This design was run with modified .lib files in place of the original ASAP7 PDK's. Gate delays, capacitances and power were changed (see the excerpt below), so these are not the results of the original ASAP7. The PDK's .lef, .gds and wire RC files are unchanged.

### src/rtl/riscv_mem_pkg.sv
// Shared constants and helpers for the memory-access stage.
// Covers funct3 access sizes, FSM encoding and legality checks.
package riscv_mem_pkg;

  localparam logic [2:0] F3_B  = 3'b000;
  localparam logic [2:0] F3_H  = 3'b001;
  localparam logic [2:0] F3_W  = 3'b010;
  localparam logic [2:0] F3_BU = 3'b100;
  localparam logic [2:0] F3_HU = 3'b101;

  localparam logic [1:0] IDLE = 2'd0;
  localparam logic [1:0] WAIT = 2'd1;
  localparam logic [1:0] DONE = 2'd2;

  function automatic logic f3_ok(
    input logic [2:0] f3,
    input logic       st
  );
    logic r;
    if (st)
      r = f3 inside {F3_B, F3_H, F3_W};
    else
      r = f3 inside {F3_B, F3_H, F3_W, F3_BU, F3_HU};
    return r;
  endfunction

  function automatic logic aligned(
    input logic [2:0] f3,
    input logic [1:0] off
  );
    logic r;
    case (f3[1:0])
      2'b00:   r = 1'b1;
      2'b01:   r = ~off[0];
      2'b10:   r = (off == 2'b00);
      default: r = 1'b0;
    endcase
    return r;
  endfunction

endpackage

### src/rtl/load_align.sv
// Picks the addressed byte/half out of a bus word and extends it.
// Unused funct3 codes pass the word through.
module load_align
  import riscv_mem_pkg::*;
(
  input  logic [31:0] rdata,
  input  logic [1:0]  byte_off,
  input  logic [2:0]  funct3,
  output logic [31:0] value
);

  logic [7:0]  b;
  logic [15:0] h;

  always_comb begin
    b = rdata[{byte_off, 3'b000} +: 8];
    h = byte_off[1] ? rdata[31:16] : rdata[15:0];
    value = rdata;
    unique case (1'b1)
      (funct3 == F3_B):  value = {{24{b[7]}}, b};
      (funct3 == F3_H):  value = {{16{h[15]}}, h};
      (funct3 == F3_BU): value = {24'd0, b};
      (funct3 == F3_HU): value = {16'd0, h};
      default:           value = rdata;
    endcase
  end

endmodule

### src/rtl/stage_mem.sv
// MEM stage: req/ready data-memory master with lane steering,
// load extension, pipeline stall and fault/timeout reporting.
module stage_mem
  import riscv_mem_pkg::*;
#(
  parameter int TIMEOUT_CYCLES = 0,
  parameter int CNT_W          = 8
) (
  input  logic        clk,
  input  logic        reset,
  input  logic        mem_read,
  input  logic        mem_write,
  input  logic [2:0]  funct3,
  input  logic [31:0] addr,
  input  logic [31:0] store_data,
  output logic        dmem_req,
  output logic        dmem_we,
  output logic [31:0] dmem_addr,
  output logic [31:0] dmem_wdata,
  output logic [3:0]  dmem_be,
  input  logic [31:0] dmem_rdata,
  input  logic        dmem_ready,
  output logic [31:0] load_data,
  output logic        mem_stall,
  output logic        mem_fault
);

  localparam int TO_M1 =
    (TIMEOUT_CYCLES > 0) ? TIMEOUT_CYCLES - 1 : 0;
  localparam logic [CNT_W-1:0] TO_LAST = TO_M1[CNT_W-1:0];
  localparam logic [CNT_W-1:0] CNT_ONE = {{(CNT_W-1){1'b0}}, 1'b1};

  logic [1:0]       state, state_nx;
  logic [CNT_W-1:0] cnt;
  logic             access, ok;
  logic             ready_hit, tmo, fault_evt;
  logic [31:0]      ext;

  assign access    = mem_read | mem_write;
  assign ok        = f3_ok(funct3, mem_write)
                   & aligned(funct3, addr[1:0]);
  assign fault_evt = (state == IDLE) & access & ~ok;
  assign ready_hit = dmem_req & dmem_ready;
  assign tmo       = (TIMEOUT_CYCLES != 0) & (state == WAIT)
                   & (cnt == TO_LAST) & ~dmem_ready;

  // Gated by reset so an abandoned request drops without a clock.
  assign dmem_req  = ~reset & (((state == IDLE) & access & ok)
                   | (state == WAIT));
  assign mem_stall = dmem_req;
  assign dmem_we   = mem_write;
  assign dmem_addr = {addr[31:2], 2'b00};

  always_comb begin
    dmem_be    = 4'b1111;
    dmem_wdata = store_data;
    unique case (1'b1)
      (mem_write && funct3 == F3_B): begin
        dmem_be    = 4'b0001 << addr[1:0];
        dmem_wdata = {4{store_data[7:0]}};
      end
      (mem_write && funct3 == F3_H): begin
        dmem_be    = addr[1] ? 4'b1100 : 4'b0011;
        dmem_wdata = {2{store_data[15:0]}};
      end
      default: begin
        dmem_be    = 4'b1111;
        dmem_wdata = store_data;
      end
    endcase
  end

  always_comb begin
    state_nx = state;
    unique case (state)
      IDLE: if (access && ok)
              state_nx = dmem_ready ? DONE : WAIT;
      WAIT: if (dmem_ready || tmo)
              state_nx = DONE;
      DONE: state_nx = IDLE;
      default: state_nx = IDLE;
    endcase
  end

  load_align u_align (
    .rdata    (dmem_rdata),
    .byte_off (addr[1:0]),
    .funct3   (funct3),
    .value    (ext)
  );

  always_ff @(posedge clk or posedge reset) begin
    if (reset) begin
      state     <= IDLE;
      cnt       <= '0;
      load_data <= '0;
      mem_fault <= 1'b0;
    end else begin
      state     <= state_nx;
      cnt       <= (state == WAIT) ? cnt + CNT_ONE : '0;
      mem_fault <= fault_evt | tmo;
      if (fault_evt || tmo)
        load_data <= '0;
      else if (ready_hit)
        load_data <= mem_write ? 32'd0 : ext;
    end
  end

endmodule

### config.mk
export PLATFORM = asap7
export DESIGN_NAME = stage_mem
export DESIGN_NICKNAME = d
export VERILOG_FILES = /design/src/rtl/riscv_mem_pkg.sv /design/src/rtl/load_align.sv /design/src/rtl/stage_mem.sv
export SDC_FILE = /design/constraint.sdc
export NUM_CORES = 1
export LEC_CHECK = 0
export ABC_AREA = 1
export BUFFER_PORTS_ARGS = -buffer_cell BUFx4_ASAP7_75t_R
export CAP_MARGIN = 10
export CORE_ASPECT_RATIO = 1.25
export CORE_MARGIN = 1
export CORE_UTILIZATION = 30
export CORNER = TC
export DETAILED_ROUTE_END_ITERATION = 7
export GPL_TIMING_DRIVEN = 0
export SETUP_SLACK_MARGIN = 2.0
export SYNTH_ARGS = -nofsm -noshare
export SYNTH_HDL_FRONTEND = slang
export SYNTH_SLANG_ARGS = --single-unit
export TC_NLDM_LIB_FILES = /design/modified/asap7sc7p5t_AO_RVT_TT_nldm_211120.lib /design/modified/asap7sc7p5t_INVBUF_RVT_TT_nldm_220122.lib /design/modified/asap7sc7p5t_OA_RVT_TT_nldm_211120.lib /design/modified/asap7sc7p5t_SIMPLE_RVT_TT_nldm_211120.lib /design/modified/asap7sc7p5t_SEQ_RVT_TT_nldm_220123.lib
### constraint.sdc
# times in ps, capacitances in fF
create_clock -name clk -period 580 [get_ports clk]
set_clock_uncertainty 20 [all_clocks]
set_input_delay 87 -clock clk [delete_from_list [all_inputs] [get_ports clk]]
set_output_delay 87 -clock clk [all_outputs]
set_load 10 [all_outputs]
### asap7_excerpts/config.mk
# Some lines of asap7/config.mk
# A value set with ?= is a default, which the design's own settings replace.
export DONT_USE_CELLS          = *x1p*_ASAP7* *xp*_ASAP7*
export DONT_USE_CELLS          += SDF* ICG*
export MIN_ROUTING_LAYER       ?= M2
export MIN_CLK_ROUTING_LAYER   ?= M4
export MAX_ROUTING_LAYER       ?= M7
### asap7_excerpts/tech.lef
# Some lines of asap7/lef/asap7_tech_1x_201209.lef
LAYER M1
  TYPE ROUTING ;
  DIRECTION VERTICAL ;
  PITCH 0.036 ;
  WIDTH 0.018 ;
END M1
LAYER M2
  TYPE ROUTING ;
  DIRECTION HORIZONTAL ;
  WIDTH 0.018 ;
  PITCH 0.045 0.036 ;
END M2
LAYER M3
  TYPE ROUTING ;
  DIRECTION VERTICAL ;
  PITCH 0.036 ;
  WIDTH 0.018 ;
END M3
LAYER M4
  TYPE ROUTING ;
  DIRECTION HORIZONTAL ;
  PITCH 0.048 ;
  WIDTH 0.024 ;
END M4
LAYER M5
  TYPE ROUTING ;
  DIRECTION VERTICAL ;
  PITCH 0.048 ;
  WIDTH 0.024 ;
END M5
LAYER M6
  TYPE ROUTING ;
  DIRECTION HORIZONTAL ;
  PITCH 0.064 ;
  WIDTH 0.032 ;
END M6
LAYER M7
  TYPE ROUTING ;
  DIRECTION VERTICAL ;
  PITCH 0.064 ;
  WIDTH 0.032 ;
  TYPE ROUTING ;
  DIRECTION VERTICAL ;
END M7
# Some lines of asap7/lef/asap7sc7p5t_28_R_1x_220121a.lef
SITE asap7sc7p5t
  CLASS CORE ;
  SIZE 0.054 BY 0.270 ;
END asap7sc7p5t
### asap7_excerpts/setRC.tcl
# Some lines of asap7/setRC.tcl
# kohm/um and fF/um, for estimates until the routed wires are extracted.
set_layer_rc -layer M2 -resistance 4.62311E-02 -capacitance 1.84542E-01
set_layer_rc -layer M3 -resistance 3.63251E-02 -capacitance 1.53955E-01
set_layer_rc -layer M4 -resistance 2.03083E-02 -capacitance 1.89434E-01
set_layer_rc -layer M5 -resistance 1.93005E-02 -capacitance 1.71593E-01
set_layer_rc -layer M6 -resistance 1.18619E-02 -capacitance 1.76146E-01
set_layer_rc -layer M7 -resistance 1.25311E-02 -capacitance 1.47030E-01
set_wire_rc -signal -resistance 3.23151E-02 -capacitance 1.73323E-01
set_wire_rc -clock -resistance 5.13971E-02 -capacitance 1.44549E-01
### asap7_excerpts/modified/cells.lib
/* modified .lib (not the original values) */
/* Excerpt of the modified library that the flow read. Cells: for some kinds of gate, the type with
   the most total area after synthesis of the first run. Some cells of the worst setup path after
   layout of the first run are included. Some of that path's arcs have their delay table, with only
   the index points near the path's slews and loads. Where several tables fit an arc's edges, the
   slowest sets its delay; tables that set no delay on this path are left out. The other tables are
   samples, cut to their first index points. Units and nominal conditions, the same in each file,
   are given once. Other cells, attributes and tables are omitted. */
/* /design/modified/asap7sc7p5t_AO_RVT_TT_nldm_211120.lib (modified) */
library (asap7sc7p5t_AO_RVT_TT_nldm_211120) {
  delay_model : table_lookup;
  capacitive_load_unit (1,ff);
  leakage_power_unit : "1pW";
  time_unit : "1ps";
  voltage_unit : "1V";
  input_threshold_pct_fall : 50;
  input_threshold_pct_rise : 50;
  nom_voltage : 0.7;
  output_threshold_pct_fall : 50;
  output_threshold_pct_rise : 50;
  slew_lower_threshold_pct_fall : 10;
  slew_lower_threshold_pct_rise : 10;
  slew_upper_threshold_pct_fall : 90;
  slew_upper_threshold_pct_rise : 90;
  lu_table_template (delay_template_7x7_x1) {
    variable_1 : input_net_transition;
    variable_2 : total_output_net_capacitance;
  }
  cell (AOI21x1_ASAP7_75t_R) {
    area : 0.11664;
    leakage_power () {
      value : 159.968;
    }
    pin (Y) {
      direction : output;
      function : "(!A1 * !B) + (!A2 * !B)";
    }
    pin (A1) {
      direction : input;
      capacitance : 1.47965;
    }
    pin (A2) {
      direction : input;
      capacitance : 1.28117;
    }
    pin (B) {
      direction : input;
      capacitance : 1.50871;
    }
  }
  cell (AOI22x1_ASAP7_75t_R) {
    area : 0.1458;
    pin (Y) {
      direction : output;
      function : "(!A1 * !B1) + (!A1 * !B2) + (!A2 * !B1) + (!A2 * !B2)";
      timing () {
        related_pin : "A2";
        timing_sense : negative_unate;
        timing_type : combinational;
        when : "(A1 * !B1 * B2)";
        cell_fall (delay_template_7x7_x1) {
          index_1 ("80, 160");
          index_2 ("0.72, 1.44, 2.88");
          values ( \
            "36.8981, 45.8694, 60.3682", \
            "47.6418, 59.306, 78.7445" \
          );
        }
      }
    }
    pin (A1) {
      direction : input;
      capacitance : 1.42476;
    }
    pin (A2) {
      direction : input;
      capacitance : 1.60328;
    }
    pin (B1) {
      direction : input;
      capacitance : 1.30002;
    }
    pin (B2) {
      direction : input;
      capacitance : 1.4914;
    }
  }
}
/* /design/modified/asap7sc7p5t_INVBUF_RVT_TT_nldm_220122.lib (modified) */
library (asap7sc7p5t_INVBUF_RVT_TT_nldm_211120) {
  lu_table_template (delay_template_7x7_x1) {
    variable_1 : input_net_transition;
    variable_2 : total_output_net_capacitance;
  }
  power_lut_template (power_template_7x7_x1) {
    variable_1 : input_transition_time;
    variable_2 : total_output_net_capacitance;
  }
  cell (BUFx2_ASAP7_75t_R) {
    area : 0.0729;
    leakage_power () {
      value : 210.096;
    }
    pin (Y) {
      direction : output;
      function : "A";
      timing () {
        related_pin : "A";
        timing_sense : positive_unate;
        timing_type : combinational;
        cell_rise (delay_template_7x7_x1) {
          index_1 ("20, 40");
          index_2 ("11.52, 23.04");
          values ( \
            "55.9519, 85.692", \
            "63.28, 92.9438" \
          );
        }
      }
      internal_power () {
        related_pin : "A";
        rise_power (power_template_7x7_x1) {
          index_1 ("5, 10");
          index_2 ("1.44, 2.88");
          values ( \
            "0.203338, 0.213062", \
            "0.199073, 0.20799" \
          );
        }
      }
    }
    pin (A) {
      direction : input;
      capacitance : 0.667849;
    }
  }
  cell (INVx1_ASAP7_75t_R) {
    area : 0.04374;
    leakage_power () {
      value : 55.2515;
    }
    pin (Y) {
      direction : output;
      function : "!A";
      timing () {
        related_pin : "A";
        timing_sense : negative_unate;
        timing_type : combinational;
        cell_rise (delay_template_7x7_x1) {
          index_1 ("10, 20, 40");
          index_2 ("0.72, 1.44, 2.88, 5.76");
          values ( \
            "15.2239, 20.3278, 30.2976, 50.2915", \
            "20.2881, 26.7201, 37.038, 56.8006", \
            "27.4573, 36.2225, 49.4132, 69.9333" \
          );
        }
      }
    }
    pin (A) {
      direction : input;
      capacitance : 0.812106;
    }
  }
}
/* /design/modified/asap7sc7p5t_OA_RVT_TT_nldm_211120.lib (modified) */
library (asap7sc7p5t_OA_RVT_TT_nldm_211120) {
  lu_table_template (delay_template_7x7_x1) {
    variable_1 : input_net_transition;
    variable_2 : total_output_net_capacitance;
  }
  cell (OA21x2_ASAP7_75t_R) {
    area : 0.10206;
    pin (Y) {
      direction : output;
      function : "(A1 * B) + (A2 * B)";
      timing () {
        related_pin : "B";
        timing_sense : positive_unate;
        timing_type : combinational;
        when : "(A1 * !A2)";
        cell_fall (delay_template_7x7_x1) {
          index_1 ("40, 80");
          index_2 ("1.44, 2.88, 5.76");
          values ( \
            "54.2335, 60.1514, 70.2064", \
            "70.2668, 76.6359, 87.1042" \
          );
        }
      }
    }
    pin (A1) {
      direction : input;
      capacitance : 0.604606;
    }
    pin (A2) {
      direction : input;
      capacitance : 0.637531;
    }
    pin (B) {
      direction : input;
      capacitance : 0.624193;
    }
  }
  cell (OAI21x1_ASAP7_75t_R) {
    area : 0.11664;
    leakage_power () {
      value : 124.676;
    }
    pin (Y) {
      direction : output;
      function : "(!A1 * !A2) + (!B)";
    }
    pin (A1) {
      direction : input;
      capacitance : 1.21252;
    }
    pin (A2) {
      direction : input;
      capacitance : 1.03822;
    }
    pin (B) {
      direction : input;
      capacitance : 1.36325;
    }
  }
}
/* /design/modified/asap7sc7p5t_SIMPLE_RVT_TT_nldm_211120.lib (modified) */
library (asap7sc7p5t_SIMPLE_RVT_TT_nldm_211120) {
  lu_table_template (delay_template_7x7_x1) {
    variable_1 : input_net_transition;
    variable_2 : total_output_net_capacitance;
  }
  power_lut_template (power_template_7x7_x1) {
    variable_1 : input_transition_time;
    variable_2 : total_output_net_capacitance;
  }
  cell (AND2x2_ASAP7_75t_R) {
    area : 0.08748;
    leakage_power () {
      value : 167.76;
    }
    pin (Y) {
      direction : output;
      function : "(A * B)";
    }
    pin (A) {
      direction : input;
      capacitance : 0.623491;
    }
    pin (B) {
      direction : input;
      capacitance : 0.678955;
    }
  }
  cell (AND3x1_ASAP7_75t_R) {
    area : 0.08748;
    pin (Y) {
      direction : output;
      function : "(A * B * C)";
      timing () {
        related_pin : "B";
        timing_sense : positive_unate;
        timing_type : combinational;
        cell_rise (delay_template_7x7_x1) {
          index_1 ("20, 40");
          index_2 ("0.72, 1.44");
          values ( \
            "41.3882, 47.225", \
            "47.5016, 53.5384" \
          );
        }
      }
    }
    pin (A) {
      direction : input;
      capacitance : 0.760784;
    }
    pin (B) {
      direction : input;
      capacitance : 0.713389;
    }
    pin (C) {
      direction : input;
      capacitance : 0.712454;
    }
  }
  cell (NAND2x1_ASAP7_75t_R) {
    area : 0.08748;
    leakage_power () {
      value : 115.869;
    }
    pin (Y) {
      direction : output;
      function : "(!A) + (!B)";
      timing () {
        related_pin : "A";
        timing_sense : negative_unate;
        timing_type : combinational;
        cell_rise (delay_template_7x7_x1) {
          index_1 ("5, 10, 20");
          index_2 ("0.72, 1.44, 2.88");
          values ( \
            "20.4429, 26.2824, 37.6719", \
            "23.8222, 29.8534, 41.2049", \
            "31.0289, 36.9464, 48.4386" \
          );
        }
      }
    }
    pin (A) {
      direction : input;
      capacitance : 1.109;
    }
    pin (B) {
      direction : input;
      capacitance : 1.10917;
    }
  }
  cell (NOR2x1_ASAP7_75t_R) {
    area : 0.08748;
    leakage_power () {
      value : 112.426;
    }
    pin (Y) {
      direction : output;
      function : "(!A * !B)";
      timing () {
        related_pin : "A";
        timing_sense : negative_unate;
        timing_type : combinational;
        cell_rise (delay_template_7x7_x1) {
          index_1 ("5, 10");
          index_2 ("0.72, 1.44");
          values ( \
            "12.9146, 16.8187", \
            "15.0069, 18.9418" \
          );
        }
      }
      internal_power () {
        related_pin : "B";
        rise_power (power_template_7x7_x1) {
          index_1 ("5, 10, 20");
          index_2 ("0.72, 1.44, 2.88");
          values ( \
            "0.291944, 0.297665, 0.301777", \
            "0.282688, 0.291492, 0.293934", \
            "0.276333, 0.281024, 0.286236" \
          );
        }
      }
    }
    pin (A) {
      direction : input;
      capacitance : 0.981333;
    }
    pin (B) {
      direction : input;
      capacitance : 0.996836;
    }
  }
  cell (OR2x2_ASAP7_75t_R) {
    area : 0.08748;
    leakage_power () {
      value : 211.762;
    }
    pin (Y) {
      direction : output;
      function : "(A) + (B)";
      timing () {
        related_pin : "A";
        timing_sense : positive_unate;
        timing_type : combinational;
        cell_rise (delay_template_7x7_x1) {
          index_1 ("5, 10");
          index_2 ("1.44, 2.88");
          values ( \
            "25.0447, 29.6115", \
            "27.4327, 32.021" \
          );
        }
      }
    }
    pin (A) {
      direction : input;
      capacitance : 0.719538;
    }
    pin (B) {
      direction : input;
      capacitance : 0.739485;
    }
  }
  cell (TIEHIx1_ASAP7_75t_R) {
    area : 0.04374;
    leakage_power () {
      value : 1.39416;
    }
    pin (H) {
      direction : output;
      function : "1";
    }
  }
}
/* /design/modified/asap7sc7p5t_SEQ_RVT_TT_nldm_220123.lib (modified) */
library (asap7sc7p5t_SEQ_RVT_TT_nldm_220123) {
  lu_table_template (delay_template_7x7) {
    variable_1 : input_net_transition;
    variable_2 : total_output_net_capacitance;
  }
  power_lut_template (passive_power_template_7x1) {
    variable_1 : input_transition_time;
  }
  cell (DFFASRHQNx1_ASAP7_75t_R) {
    area : 0.37908;
    leakage_power () {
      value : 415.519;
    }
    pin (QN) {
      direction : output;
      function : "IQN";
      timing () {
        related_pin : "CLK";
        timing_sense : non_unate;
        timing_type : rising_edge;
        cell_rise (delay_template_7x7) {
          index_1 ("5, 10, 20");
          index_2 ("0.72, 1.44, 2.88");
          values ( \
            "70.2618, 77.3675, 89.0522", \
            "72.6247, 79.728, 91.4206", \
            "77.2216, 84.3486, 96.0286" \
          );
        }
      }
    }
    pin (CLK) {
      direction : input;
      capacitance : 0.523076;
      internal_power () {
        when : "(!D * !RESETN * !SETN * !QN)";
        rise_power (passive_power_template_7x1) {
          index_1 ("5, 10");
          values ( \
            "0.408531, 0.404085" \
          );
        }
      }
    }
    pin (D) {
      direction : input;
      capacitance : 0.634697;
    }
    pin (RESETN) {
      direction : input;
      capacitance : 0.835963;
    }
    pin (SETN) {
      direction : input;
      capacitance : 1.21978;
    }
    ff (IQN,IQNN) {
      clear : "!SETN";
      clocked_on : "CLK";
      next_state : "!D";
      preset : "!RESETN";
    }
  }
}
(results with the modified .lib)
; ---- Use of the excerpt's cells after synthesis of the first run
[synth_cell_usage]
columns = lib_cell, n, total_area_um2
row1 = DFFASRHQNx1, 35, 13.268
row2 = NOR2x1, 106, 9.273
row3 = BUFx2, 60, 4.374
row4 = INVx1, 80, 3.499
row5 = AND2x2, 34, 2.974
row6 = AOI21x1, 20, 2.333
row7 = OAI21x1, 20, 2.333
row8 = OA21x2, 18, 1.837
row9 = OR2x2, 14, 1.225
row10 = AOI22x1, 8, 1.166
row11 = NAND2x1, 13, 1.137
row12 = AND3x1, 2, 0.175
row13 = TIEHIx1, 1, 0.044
row14 = other types (15), 89, 12.422
row15 = all cells, 500, 56.060

; ---- Slew, load and delay along the final worst setup path of the first run
; Extracted parasitics: loads include the wires, and delays are computed at the effective capacitance, not at the whole load.
[layout_launch]
path_kind = in2out
input_arrival_ps = 87.0
[layout_path_arcs]
columns = lib_cell, arc, edges, wire_delay_in_ps, in_slew_ps, output_load_fF, arc_delay_ps
row1 = BUFx4, A -> Y, fall -> fall, 0.1, 0.2, 7.08, 38.1
row2 = INVx1, A -> Y, fall -> rise, 0.6, 27.2, 1.53, 30.9
row3 = AND3x1, B -> Y, rise -> rise, 0.1, 35.8, 0.74, 46.4
row4 = BUFx2, A -> Y, rise -> rise, 0.0, 20.9, 14.57, 63.3
row5 = AOI22x1, A2 -> Y, rise -> fall, 1.5, 92.1, 1.63, 49.8
row6 = OA21x2, B -> Y, fall -> fall, 0.2, 61.3, 0.83, 60.2
row7 = INVx1, A -> Y, fall -> rise, 0.0, 19.0, 0.88, 21.1
row8 = BUFx4, A -> Y, rise -> rise, 0.1, 23.3, 10.37, 50.1
[layout_capture]
arrival_ps = 450.8
required_time_ps = 473.0
slack_ps = 22.2

(results with the modified .lib)
==> results of run 1 <==
[per-stage QoR]
step                      hold WS [ps]  instances
after floorplan                   63.9        535
after global placement            99.4        818
after detailed placement          99.6        820
after CTS                         10.2        828
after global routing              8.38        830
final                             11.7        830
[per-layer routing]
layer  part of all wire, %  GRT usage (%)  wire length [µm]
M3                      48           15.2               714
M6                       0              0                 0
M7                       0              0                 0
M2                      33           14.0               492
M5                     5.9           2.87                88
M4                      14           4.80               205
[area by class of cell]
class / count / area share (%)
timing repair buffer: 176 / 22.6
clock inverter: 1 / 0.0731
sequential: 35 / 16.6
tie: 37 / 2.03
clock buffer: 6 / 0.859
buffer: 67 / 6.58
tap: 112 / 4.09
multi-input combinational: 310 / 42.1
inverter: 86 / 5.04
[where the power goes]
group / switching (mW) / internal, mW
sequential: 0.00728 / 0.116
combinational: 0.176 / 0.111
clock: 0.0255 / 0.0254
[worst register-to-register path, stage by stage, from the launching register on]
cell         delay, ps
DFFASRHQNx1         97
NAND2x1             46
OR2x2               45
NOR3x1              30
NOR2x2              36
NOR3x2              47
NOR2x1              43
BUFx2               64
NOR2x1              41
NOR2x1              21
[logic make-up after synthesis]
kind of cell           count (synthesis)  synth area share, %
and+or+nand+nor                      222                 42.5
buffers and inverters                153                 16.5
DFF                                   35                 23.7
AOI/OAI and AO/OA                     88                 17.2
other                                  2                0.156
[synthesized netlist by cell type (2+ instances only)]
cell type and n:
INVx1 80, DFFASRHQNx1 35, NOR3x1 40, BUFx2 60, BUFx3 4, AO21x1 21
NOR2x1 106, AOI22x1 8, NOR3x2 5, NAND2x2 2, AND3x1 2, INVx2 3
AND2x2 34, OR2x2 14, OAI21x1 20, OA21x2 18, AOI21x1 20, NAND2x1 13
NOR2x2 6
[sequential cells by signal, summed over array words and instances, names as in the netlist]
name,cells
load_data,32
state,2
mem_fault,1
[timing repair]
item | CTS | global route
setup buffers | 1 | 2
endpoints found under the setup margin | 19 | 17
resized for setup | 2 | 3
endpoints found under the hold margin | 0 | 0
pin swaps | 4 | 4
[path summary, 6_finish.rpt]
path,to,cells past startpoint
min in group asynchronous,state[0],2
worst max-delay path,dmem_wdata[29],8
worst min-delay path,state[0],2
max in group asynchronous,mem_fault,4
worst min register to register,load_data[25],3
worst max register to register,load_data[9],9
==> key figures, run 1 <==
Timing
  – Tcrit/Tclk final: 96.2%
  – Final Worst Setup Slack: 22.2 ps
  – Fin. max-slew vios: 0
  – Peak Freq: 1790 MHz
  – Post-layout min period: 558 ps
  – Worst slew pin tran: 215 ps
  – RSZ-0062 raised after global routing: false
  – Relative max-transition margin: 32.9%
  – Final hold vios: 0
  – Fin Setup TNS: 0 ps
  – Setup violators final: 0

Yosys
  – Mapped Cells: 500
  – Average size of a mapped cell: 0.112 µm²
  – Yosys warns: 1
  – Area share of the largest cell type after synthesis: 23.7%
  – Synth top area cells: DFFASRHQNx1 (24%), NOR2x1 (17%), NOR3x1 (11%)
  – #FFs+latches synth: 35
  – Area leader, netlist: DFFASRHQNx1
  – Synth Flop Type: DFFASRHQNx1
  – Post-Syn Area: 56.1 µm²
  – Seq/Total Area, Yosys: 23.7%
  – Async SR Flop Fraction: 100%
  – Post-synth cell types: 28

Power
  – Pwr per Cell Area: 5780 nW/µm²
  – Total power: 0.461 mW
  – Peak VDD IR: 1.40 mV
  – P_leak: 86.8 nW

Worst setup path
  – CP cell instances: BUFx4 -> INVx1 -> AND3x1 -> BUFx2 -> AOI22x1 -> OA21x2 -> INVx1 -> BUFx4
  – RR Startpoint: state[0]
  – R2R Setup Slk: 64 ps
  – Critical path class: in2out
  – CP Data Required Time: 473 ps
  – Critical path arrival: 451 ps
  – Critical Path Source Type: input pin
  – Worst path slowest cell: BUFx2
  – CP Buf/Inv Count: 5
  – Crit-path max FO: 8
  – Setup crit start: funct3[2]
  – Critical Path Max Stage Delay: 63 ps
  – Crit end category: output port
  – Top Family by Delay on Critical Path: buffers and inverters

Global route
  – First-pass GRT wire length: 2.35 mm
  – Maximum number of pins on one net before global-route repair: 17
  – Vias in the first global route: 4821
  – Tot GR Track Use: 7.52%
  – Total global routing overflow: 0

Min path
  – Hold Startpoint: dmem_ready
  – Hold/Removal Path Class: in2reg

Placement
  – RePlAce Congestion: 0.562
  – Placement Cell Area: 78.6 µm²
  – Port Buffers: 171
  – Post-DP HPWL: 1.33 mm
  – DP Worst Slack: -26.7 ps

Clock tree
  – Clk buf depth: 2
  – Clock slew at reported path FFs: 29 ps
  – CTS root buf: BUFx4
  – Clock H-tree levels: 2
  – CTS Buf Count: 5
  – CTS sink count: 35
  – Hold buffer count at CTS: 0
  – CTS tree: done
  – Clock latency on the worst-skew pair: 75 ps

Floorplanning
  – Vert. Die Dim: 17.3 µm
  – # rows: 56
  – Ports: 208
  – Core area: 184 µm²
  – Initial core utilization: 30.5%
  – Chip width: 14.2 µm
  – Die Area: 246 µm²

Final layout
  – Multi-input logic area: 33.6 µm²
  – Share of layout cells above drive strength 1: 47.1%
  – Fillers: 1001
  – Antenna diodes: 0
  – Util after Layout: 43.4%
  – Area growth, synth to finish: 42.3%
  – Most common cell after layout, fill and taps aside: BUFx4
  – Nets: 822
  – Cell area after layout: 79.8 µm²
  – Register area: 13.3 µm²
  – Most frequent cells in the layout: BUFx4 (175), NOR2x1 (105), INVx1 (79)

Status
  – Run status: complete, no violations

Drt
  – Antenna Nets Post-Route: 0
  – Routed vias/inst: 5.57
  – Detailed-route wire length: 1.50 mm
  – 1st-pass router iterations: 3
  – # DRC: 0
  – Iter 0 DRT Violations: 22
  – DR vias: 4627
  – Routed WL per cell: 1.81 µm

Run
  – Max-capacitance violation count: 0
Note: power is estimated with default switching activity, not from simulation.
==> run 2, diff against run 1 <==
Settings changed: ABC_AREA 1 to default, SYNTH_HIERARCHICAL from default to 1, SYNTH_MINIMUM_KEEP_SIZE from default to 0.
(results with the modified .lib)
==> run 2 against run 1 <==
  * Synthesized area down 23%
  * Sequential power down 39%
  * Via count decreased by 9.0%
  * Flip-flop and latch count unchanged
  * Utilization rose by 4.0 points
  * Maximum frequency down 0.99%
  * Critical path type unchanged
  * Critical endpoint is now dmem_wdata[20]
  * Largest power group unchanged
==> key figures, run 2 <==
Status
  – Run status: complete, no violations

Run
  – Max-capacitance violation count: 0 (unchanged)

Worst setup path
  – Critical path class: in2out
  – Crit end category: output port
  – CP Data Required Time: 473 ps (about the same)
  – Critical Path Source Type: input pin
  – RR Endpoint: load_data[23]
  – R2R Setup Slk: 38 ps (-27 ps)
  – RR Startpoint: state[0]
  – Critical path arrival: 456 ps (+6 ps)
  – Crit-path max FO: 10 (+2)
  – R2R cell count: 6 (-3)

Final layout
  – Multi-input logic area: 22.2 µm² (-34%)
  – Area growth, synth to finish: 55.0%
  – Most common cell after layout, fill and taps aside: BUFx4
  – Share of layout cells above drive strength 1: 64.3% (+17 points)
  – Largest register FFs: 32 (unchanged)
  – Reg with most FFs: load_data
  – Antenna diodes: 0 (unchanged)
  – Most frequent cells in the layout: BUFx4 (180), BUFx2 (58), AND2x2 (51)
  – Register area: 13.3 µm² (unchanged)
  – Fillers: 770 (-23%)
  – Biggest regs: load_data: 32 flops, state: 2 flops, mem_fault: 1 flops
  – Nets: 683 (-17%)

Global route
  – Vias in the first global route: 4195 (-13%)
  – First-pass GRT wire length: 2.12 mm (-10%)
  – Total global routing overflow: 0 (unchanged)
  – Maximum number of pins on one net before global-route repair: 37 (+20)
  – Tot GR Track Use: 8.39% (+0.87 points)

Clock tree
  – Clock latency on the worst-skew pair: 76 ps (about the same)
  – Clock H-tree levels: 2 (unchanged)
  – Hold buffer count at CTS: 0 (unchanged)
  – CTS tree: done
  – Clock slew at reported path FFs: 29 ps (about the same)
  – CTS Buf Count: 5 (unchanged)
  – CTS root buf: BUFx4
  – CTS sink count: 35 (unchanged)
  – Clk buf depth: 2 (unchanged)

Yosys
  – Average size of a mapped cell: 0.121 µm² (+7.5%)
  – #FFs+latches synth: 35 (unchanged)
  – Count leader, synth: BUFx2
  – Seq/Total Area, Yosys: 30.8% (+7.2 points)
  – Area share of the largest cell type after synthesis: 30.8% (+7.2 points)
  – Yosys warns: 33 (+32)
  – Mapped Cells: 357 (-29%)
  – Async SR Flop Fraction: 100% (unchanged)
  – Post-Syn Area: 43.0 µm² (-23%)
  – Synth Flop Type: DFFASRHQNx1
  – Most frequent cells after synthesis: BUFx2 (57), AND2x2 (51), AO21x1 (45)
  – Synth top area cells: DFFASRHQNx1 (31%), AND2x2 (10%), BUFx2 (9.7%)
  – Post-synth cell types: 34 (+21%)
  – Area leader, netlist: DFFASRHQNx1

Power
  – Peak VDD IR: 1.51 mV (+8.0%)
  – P_leak: 84.4 nW (-2.8%)
  – Total power: 0.292 mW (-37%)
  – Pwr per Cell Area: 4380 nW/µm² (-24%)

Floorplanning
  – # rows: 49 (-13%)
  – Core area: 141 µm² (-23%)
  – Ports: 208 (unchanged)
  – Vert. Die Dim: 15.4 µm (-11%)
  – Chip width: 12.7 µm (-11%)
  – Die Area: 196 µm² (-20%)
  – Initial core utilization: 30.6% (+0.065 points)

Placement
  – Port Buffers: 175 (+2.3%)
  – Post-DP HPWL: 1.16 mm (-13%)
  – RePlAce Congestion: 0.572 (+1.9%)

Timing
  – Post-layout min period: 563 ps (+5.55 ps)
  – Tcrit/Tclk final: 97.1% (+0.96 points)
  – Setup violators final: 0 (unchanged)
  – Relative max-transition margin: 51.2% (+18 points)
  – Worst slew pin tran: 156 ps (-58.4 ps)
  – Peak Freq: 1770 MHz (-0.99%)
  – Fin Setup TNS: 0 ps (unchanged)
  – RSZ-0062 raised after global routing: false
  – Final hold vios: 0 (unchanged)
  – Fin. max-slew vios: 0 (unchanged)

Drt
  – Detail Route M3 WL: 639 µm (-11%)
  – Top routing layer used: M5
  – DR vias: 4211 (-9.0%)
  – Routed vias/inst: 6.21 (+11%)
  – Routed WL per cell: 2.04 µm (+13%)
  – M4 routed WL: 212 µm (+3.4%)
  – Antenna Nets Post-Route: 0 (unchanged)
  – Detailed-route wire length: 1.38 mm (-8.1%)
  – M2 WL: 458 µm (-6.9%)
  – # DRC: 0 (unchanged)
  – Iter 0 DRT Violations: 150 (+580%)
  – 1st-pass router iterations: 4 (+1)

Min path
  – Hold/Removal Path Class: in2reg
  – Hold Startpoint: dmem_ready
  – Min-Delay Endpoint: state[0]
  – Number of cells on the worst hold path: 2 (unchanged)
-- run 2: cell types whose count changed in the layout (fill, tap and decap cells not counted), moves of 14 or more --
cell	before	now
AO21x1	21	45
OR3x1	0	16
AOI21x1	20	2
NOR2x1	105	6
OAI21x1	20	2
AO32x2	0	30
NOR3x1	40	1
AND2x2	33	51
OA22x2	0	14
INVx1	79	43
-- run 2: what timing repair did --
action                                 CTS  global route
setup endpoints to repair               14             2
endpoints found under the hold margin    0             0
pin swaps                                1             0
resized for setup                        1             1
setup buffers                            3             0
-- run 2: per-layer routing --
layer	vias to the layer above	global-route usage, %
M1	1618	-
M4	93	5.92
M2	2154	16.0
M5	0	3.00
M3	346	16.4
M6	0	0
M7	-	0
-- run 2: worst max-delay path by stage --
stage                          from             end  slack [ps]  cells past startpoint
final                     mem_write  dmem_wdata[20]          17                      7
after global routing      mem_write  dmem_wdata[21]           3                      7
after CTS                 mem_write      dmem_be[0]          11                      7
after detailed placement  funct3[0]   load_data[25]          -4                      7
after global placement    funct3[0]   load_data[24]          -2                      7
after floorplan            state[1]       mem_stall          34                      4
-- run 2: kinds of logic (layout without fill, tap and decap cells) --
logic type,Yosys count,in the layout,synth area share [%]
flip-flops,35,35,30.8
other,2,37,0.203
AND/OR/NAND/NOR,87,87,18.6
AO/OA/AOI/OAI,123,123,33.0
buffers and inverters,110,298,17.3
-- run 2: critical path, stage by stage --
cell and delay, ps:
BUFx4 35, INVx1 38, NOR3x1 69, BUFx2 75, AND2x2 52, AO21x1 44, BUFx4 52
-- run 2: layout make-up --
| class | instances | area share [%] |
|---|---|---|
| Clock inverter | 1 | 0.0874 |
| Buffer | 66 | 8.30 |
| Tap cell | 98 | 4.28 |
| Clock buffer | 7 | 0.983 |
| Tie cell | 37 | 2.43 |
| Inverter | 44 | 2.91 |
| Sequential cell | 35 | 19.9 |
| Timing Repair Buffer | 180 | 27.8 |
| Multi-Input combinational cell | 210 | 33.3 |
-- run 2: metrics by stage --
| step | area (µm²) | hold WS [ps] | setup WS (ps) | util, % | std cells |
|---|---|---|---|---|---|
| 2_1_floorplan | 44.6 | 63.9 | 34.0 | - | 392 |
| 4_1_cts | 66.4 | 9.75 | 11.3 | 47.1 | 676 |
| 3_5_place_dp | 65.3 | 89.5 | -4.40 | 46.4 | 665 |
| 6_report | 66.7 | 12.2 | 16.6 | 47.4 | 678 |
| 5_1_grt | 66.7 | 8.50 | 3.04 | 47.4 | 678 |
| 3_3_place_gp | 65.3 | 88.4 | -2.47 | 46.4 | 665 |
-- run 2: where the power goes --
group | leakage [nW] | switching (mW) | internal (mW) | total, mW
registers | 7.30 | 0.00157 | 0.0737 | 0.0752
logic | 75.9 | 0.0933 | 0.0754 | 0.169
clock network | 1.18 | 0.0255 | 0.0226 | 0.0481
==> run 3, diff against run 2 <==
Settings changed: CORE_UTILIZATION 30 to 45, PLACE_DENSITY from default to 0.83, SYNTH_HIERARCHICAL 1 to default, SYNTH_MINIMUM_KEEP_SIZE 0 to default.
(results with the modified .lib)
==> run 3 against run 2 <==
  * Flip-flop and latch count did not move
  * Global-route usage rose by 2.8 points
  * Synthesized area fell by 4.5%
==> key figures, run 3 <==
Status
  – Run status: complete, no violations

Timing
  – Relative max-transition margin: 41.0% (-10 points)
  – Fin. max-slew vios: 0 (unchanged)
  – Worst slew pin tran: 189 ps (+32.3 ps)
  – Setup violators final: 0 (unchanged)
  – Peak Freq: 1780 MHz (+0.44%)
  – RSZ-0062 raised after global routing: false
  – Post-layout min period: 561 ps (-2.45 ps)
  – Final Worst Setup Slack: 19.1 ps (+2.45 ps)
  – Tcrit/Tclk final: 96.7% (-0.42 points)
  – Min Hold Slack: 9.67 ps (-2.49 ps)
  – Final hold vios: 0 (unchanged)

Worst setup path
  – R2R Setup Slk: 124 ps (+86 ps)
  – CP Data Required Time: 473 ps (about the same)
  – RR Endpoint: load_data[24]
  – Critical path class: in2out
  – Critical path arrival: 454 ps (-2 ps)
  – Crit end category: output port
  – RR Startpoint: state[1]
  – R2R cell count: 6 (unchanged)
  – Critical Path Source Type: input pin
  – Crit-path max FO: 10 (unchanged)

Power
  – Peak VDD IR: 1.56 mV (+3.3%)
  – Internal power: 0.157 mW (-8.6%)
  – Pwr per Cell Area: 4360 nW/µm² (-0.39%)
  – Total power: 0.278 mW (-4.9%)
  – Sequential Power Share: 27.4% (+1.6 points)
  – P_leak: 79.1 nW (-6.3%)
  – Clock power frac: 16.7% (+0.2 points)
  – Sw Share: 43.5% (+2.3 points)
  – Combinational share of power: 55.9% (-1.9 points)
  – NetSw: 0.121 mW (+0.28%)

Floorplanning
  – Chip width: 10.5 µm (-17%)
  – Core area: 89.3 µm² (-37%)
  – # rows: 39 (-20%)
  – Ports: 208 (unchanged)
  – Initial core utilization: 46.0% (+15 points)
  – Vert. Die Dim: 12.7 µm (-18%)
  – Die Area: 134 µm² (-32%)

Final layout
  – Share of layout cells above drive strength 1: 58.6% (-5.7 points)
  – Area growth, synth to finish: 54.9% (about the same)
  – Antenna diodes: 0 (unchanged)
  – Largest register FFs: 32 (unchanged)
  – Most common cell after layout, fill and taps aside: BUFx4
  – Most frequent cells in the layout: BUFx4 (173), BUFx2 (60), AO21x1 (59)
  – Biggest regs: load_data: 32 flops, state: 2 flops, mem_fault: 1 flops
  – Nets: 661 (-3.2%)
  – Reg with most FFs: load_data

Yosys
  – Area share of the largest cell type after synthesis: 32.3% (+1.5 points)
  – #FFs+latches synth: 35 (unchanged)
  – Mapped Cells: 340 (-4.8%)
  – Yosys warns: 1 (-97%)
  – Synth top area cells: DFFASRHQNx1 (32%), AO21x1 (13%), AO22x2 (11%)
  – Post-synth cell types: 32 (-5.9%)
  – Count leader, synth: AO21x1
  – Synth Flop Type: DFFASRHQNx1
  – Area leader, netlist: DFFASRHQNx1
  – Async SR Flop Fraction: 100% (unchanged)
  – Post-Syn Area: 41.1 µm² (-4.5%)
  – Seq/Total Area, Yosys: 32.3% (+1.5 points)
  – Most frequent cells after synthesis: AO21x1 (59), BUFx2 (56), INVx1 (45)
  – Average size of a mapped cell: 0.121 µm² (+0.27%)

Clock tree
  – Post-CTS Repair Setup Buffers: 0 (-3)
  – Hold buffer count at CTS: 0 (unchanged)
  – Clock latency on the worst-skew pair: 76 ps (about the same)
  – CTS root buf: BUFx2
  – CTS resizes: 2 (+1)
  – CTS Buf Count: 5 (unchanged)
  – CTS tree: done
  – Clock H-tree levels: 2 (unchanged)
  – CTS sink count: 35 (unchanged)
  – Clk buf depth: 2 (unchanged)
  – Clock slew at reported path FFs: 47 ps (+19 ps)

Drt
  – Detail Route M3 WL: 578 µm (-9.5%)
  – M4 routed WL: 223 µm (+5.2%)
  – M2 WL: 366 µm (-20%)
  – DR vias: 4078 (-3.2%)
  – # DRC: 0 (unchanged)
  – 1st-pass router iterations: 3 (-1)
  – Routed vias/inst: 6.41 (+3.2%)
  – Routed WL per cell: 1.96 µm (-3.5%)
  – Antenna Nets Post-Route: 0 (unchanged)
  – Detailed-route wire length: 1.25 mm (-9.5%)
  – Iter 0 DRT Violations: 85 (-43%)

Global route
  – Vias in the first global route: 4070 (-3.0%)
  – Tot GR Track Use: 11.2% (+2.8 points)
  – First-pass GRT wire length: 1.92 mm (-9.4%)
  – Total global routing overflow: 0 (unchanged)
  – Maximum number of pins on one net before global-route repair: 38 (+2.7%)

Placement
  – Post-DP HPWL: 1.08 mm (-7.4%)
  – Port Buffers: 173 (-1.1%)
  – DP Worst Slack: -17.9 ps (-13.5 ps)
  – RePlAce Congestion: 0.604 (+5.6%)

Run
  – Max-capacitance violation count: 0 (unchanged)

Min path
  – Hold/Removal Path Class: in2async
## run 3: kinds of logic after synthesis
family,Yosys count,synth area share (%)
buffers and inverters,111,17.1
DFF,35,32.3
and+or+nand+nor,64,14.4
AOI/OAI and AO/OA,128,35.9
other,2,0.213
## run 3: metal layers
metal,share of wire (%),up-vias,track usage (%)
M1,-,1530,-
M2,29,2076,20.2
M3,46,369,21.8
M4,18,103,8.34
M5,6.4,0,5.07
M6,0,0,0
M7,0,-,0
## run 3: worst max-delay path by stage
stage / from / to / slack (ps) / cells past startpoint
finish: funct3[0] / dmem_wdata[30] / 19 / 8
global route: funct3[0] / dmem_wdata[30] / 9 / 8
CTS: funct3[1] / dmem_wdata[31] / 7 / 8
detailed placement: reset / load_data[22] / -18 / 7
global placement: reset / load_data[24] / -11 / 7
floorplan: funct3[1] / dmem_wdata[23] / 9 / 6
## run 3: final cells by class
type,count,area (µm²)
plain buffers,64,4.97
clock buffers,6,0.539
clock inverters,2,0.131
fillers,487,25.6
inverters,47,2.10
multi-input cells,192,20.8
flip-flops and latches,35,13.3
well taps,78,2.27
tie cells,37,1.62
repair buffers,175,17.9
## run 3: stage by stage
stage	util, %	instances	TNS, ps	cell area [µm²]
global placement	70.1	626	-331	62.6
global route	71.3	636	0	63.7
finish	71.3	636	0	63.7
CTS	71.0	634	0	63.4
detailed placement	70.1	626	-549	62.6
floorplan	-	375	0	42.7
## run 3: worst max-delay path, cell delays in order
cell and delay (ps):
BUFx4 35, BUFx6f 34, BUFx2 59, AND2x2 61
AO21x1 44, AND2x2 37, AO21x1 43, BUFx4 51
## run 3: power groups by stage
stage / clock network, mW / registers (mW) / logic [mW]
after floorplan: 0 / 0.0785 / 0.105
after global placement: 0 / 0.0787 / 0.154
after detailed placement: 0 / 0.0788 / 0.154
after CTS: 0.0463 / 0.0761 / 0.155
after global routing: 0.0489 / 0.0762 / 0.159
final: 0.0463 / 0.0760 / 0.155
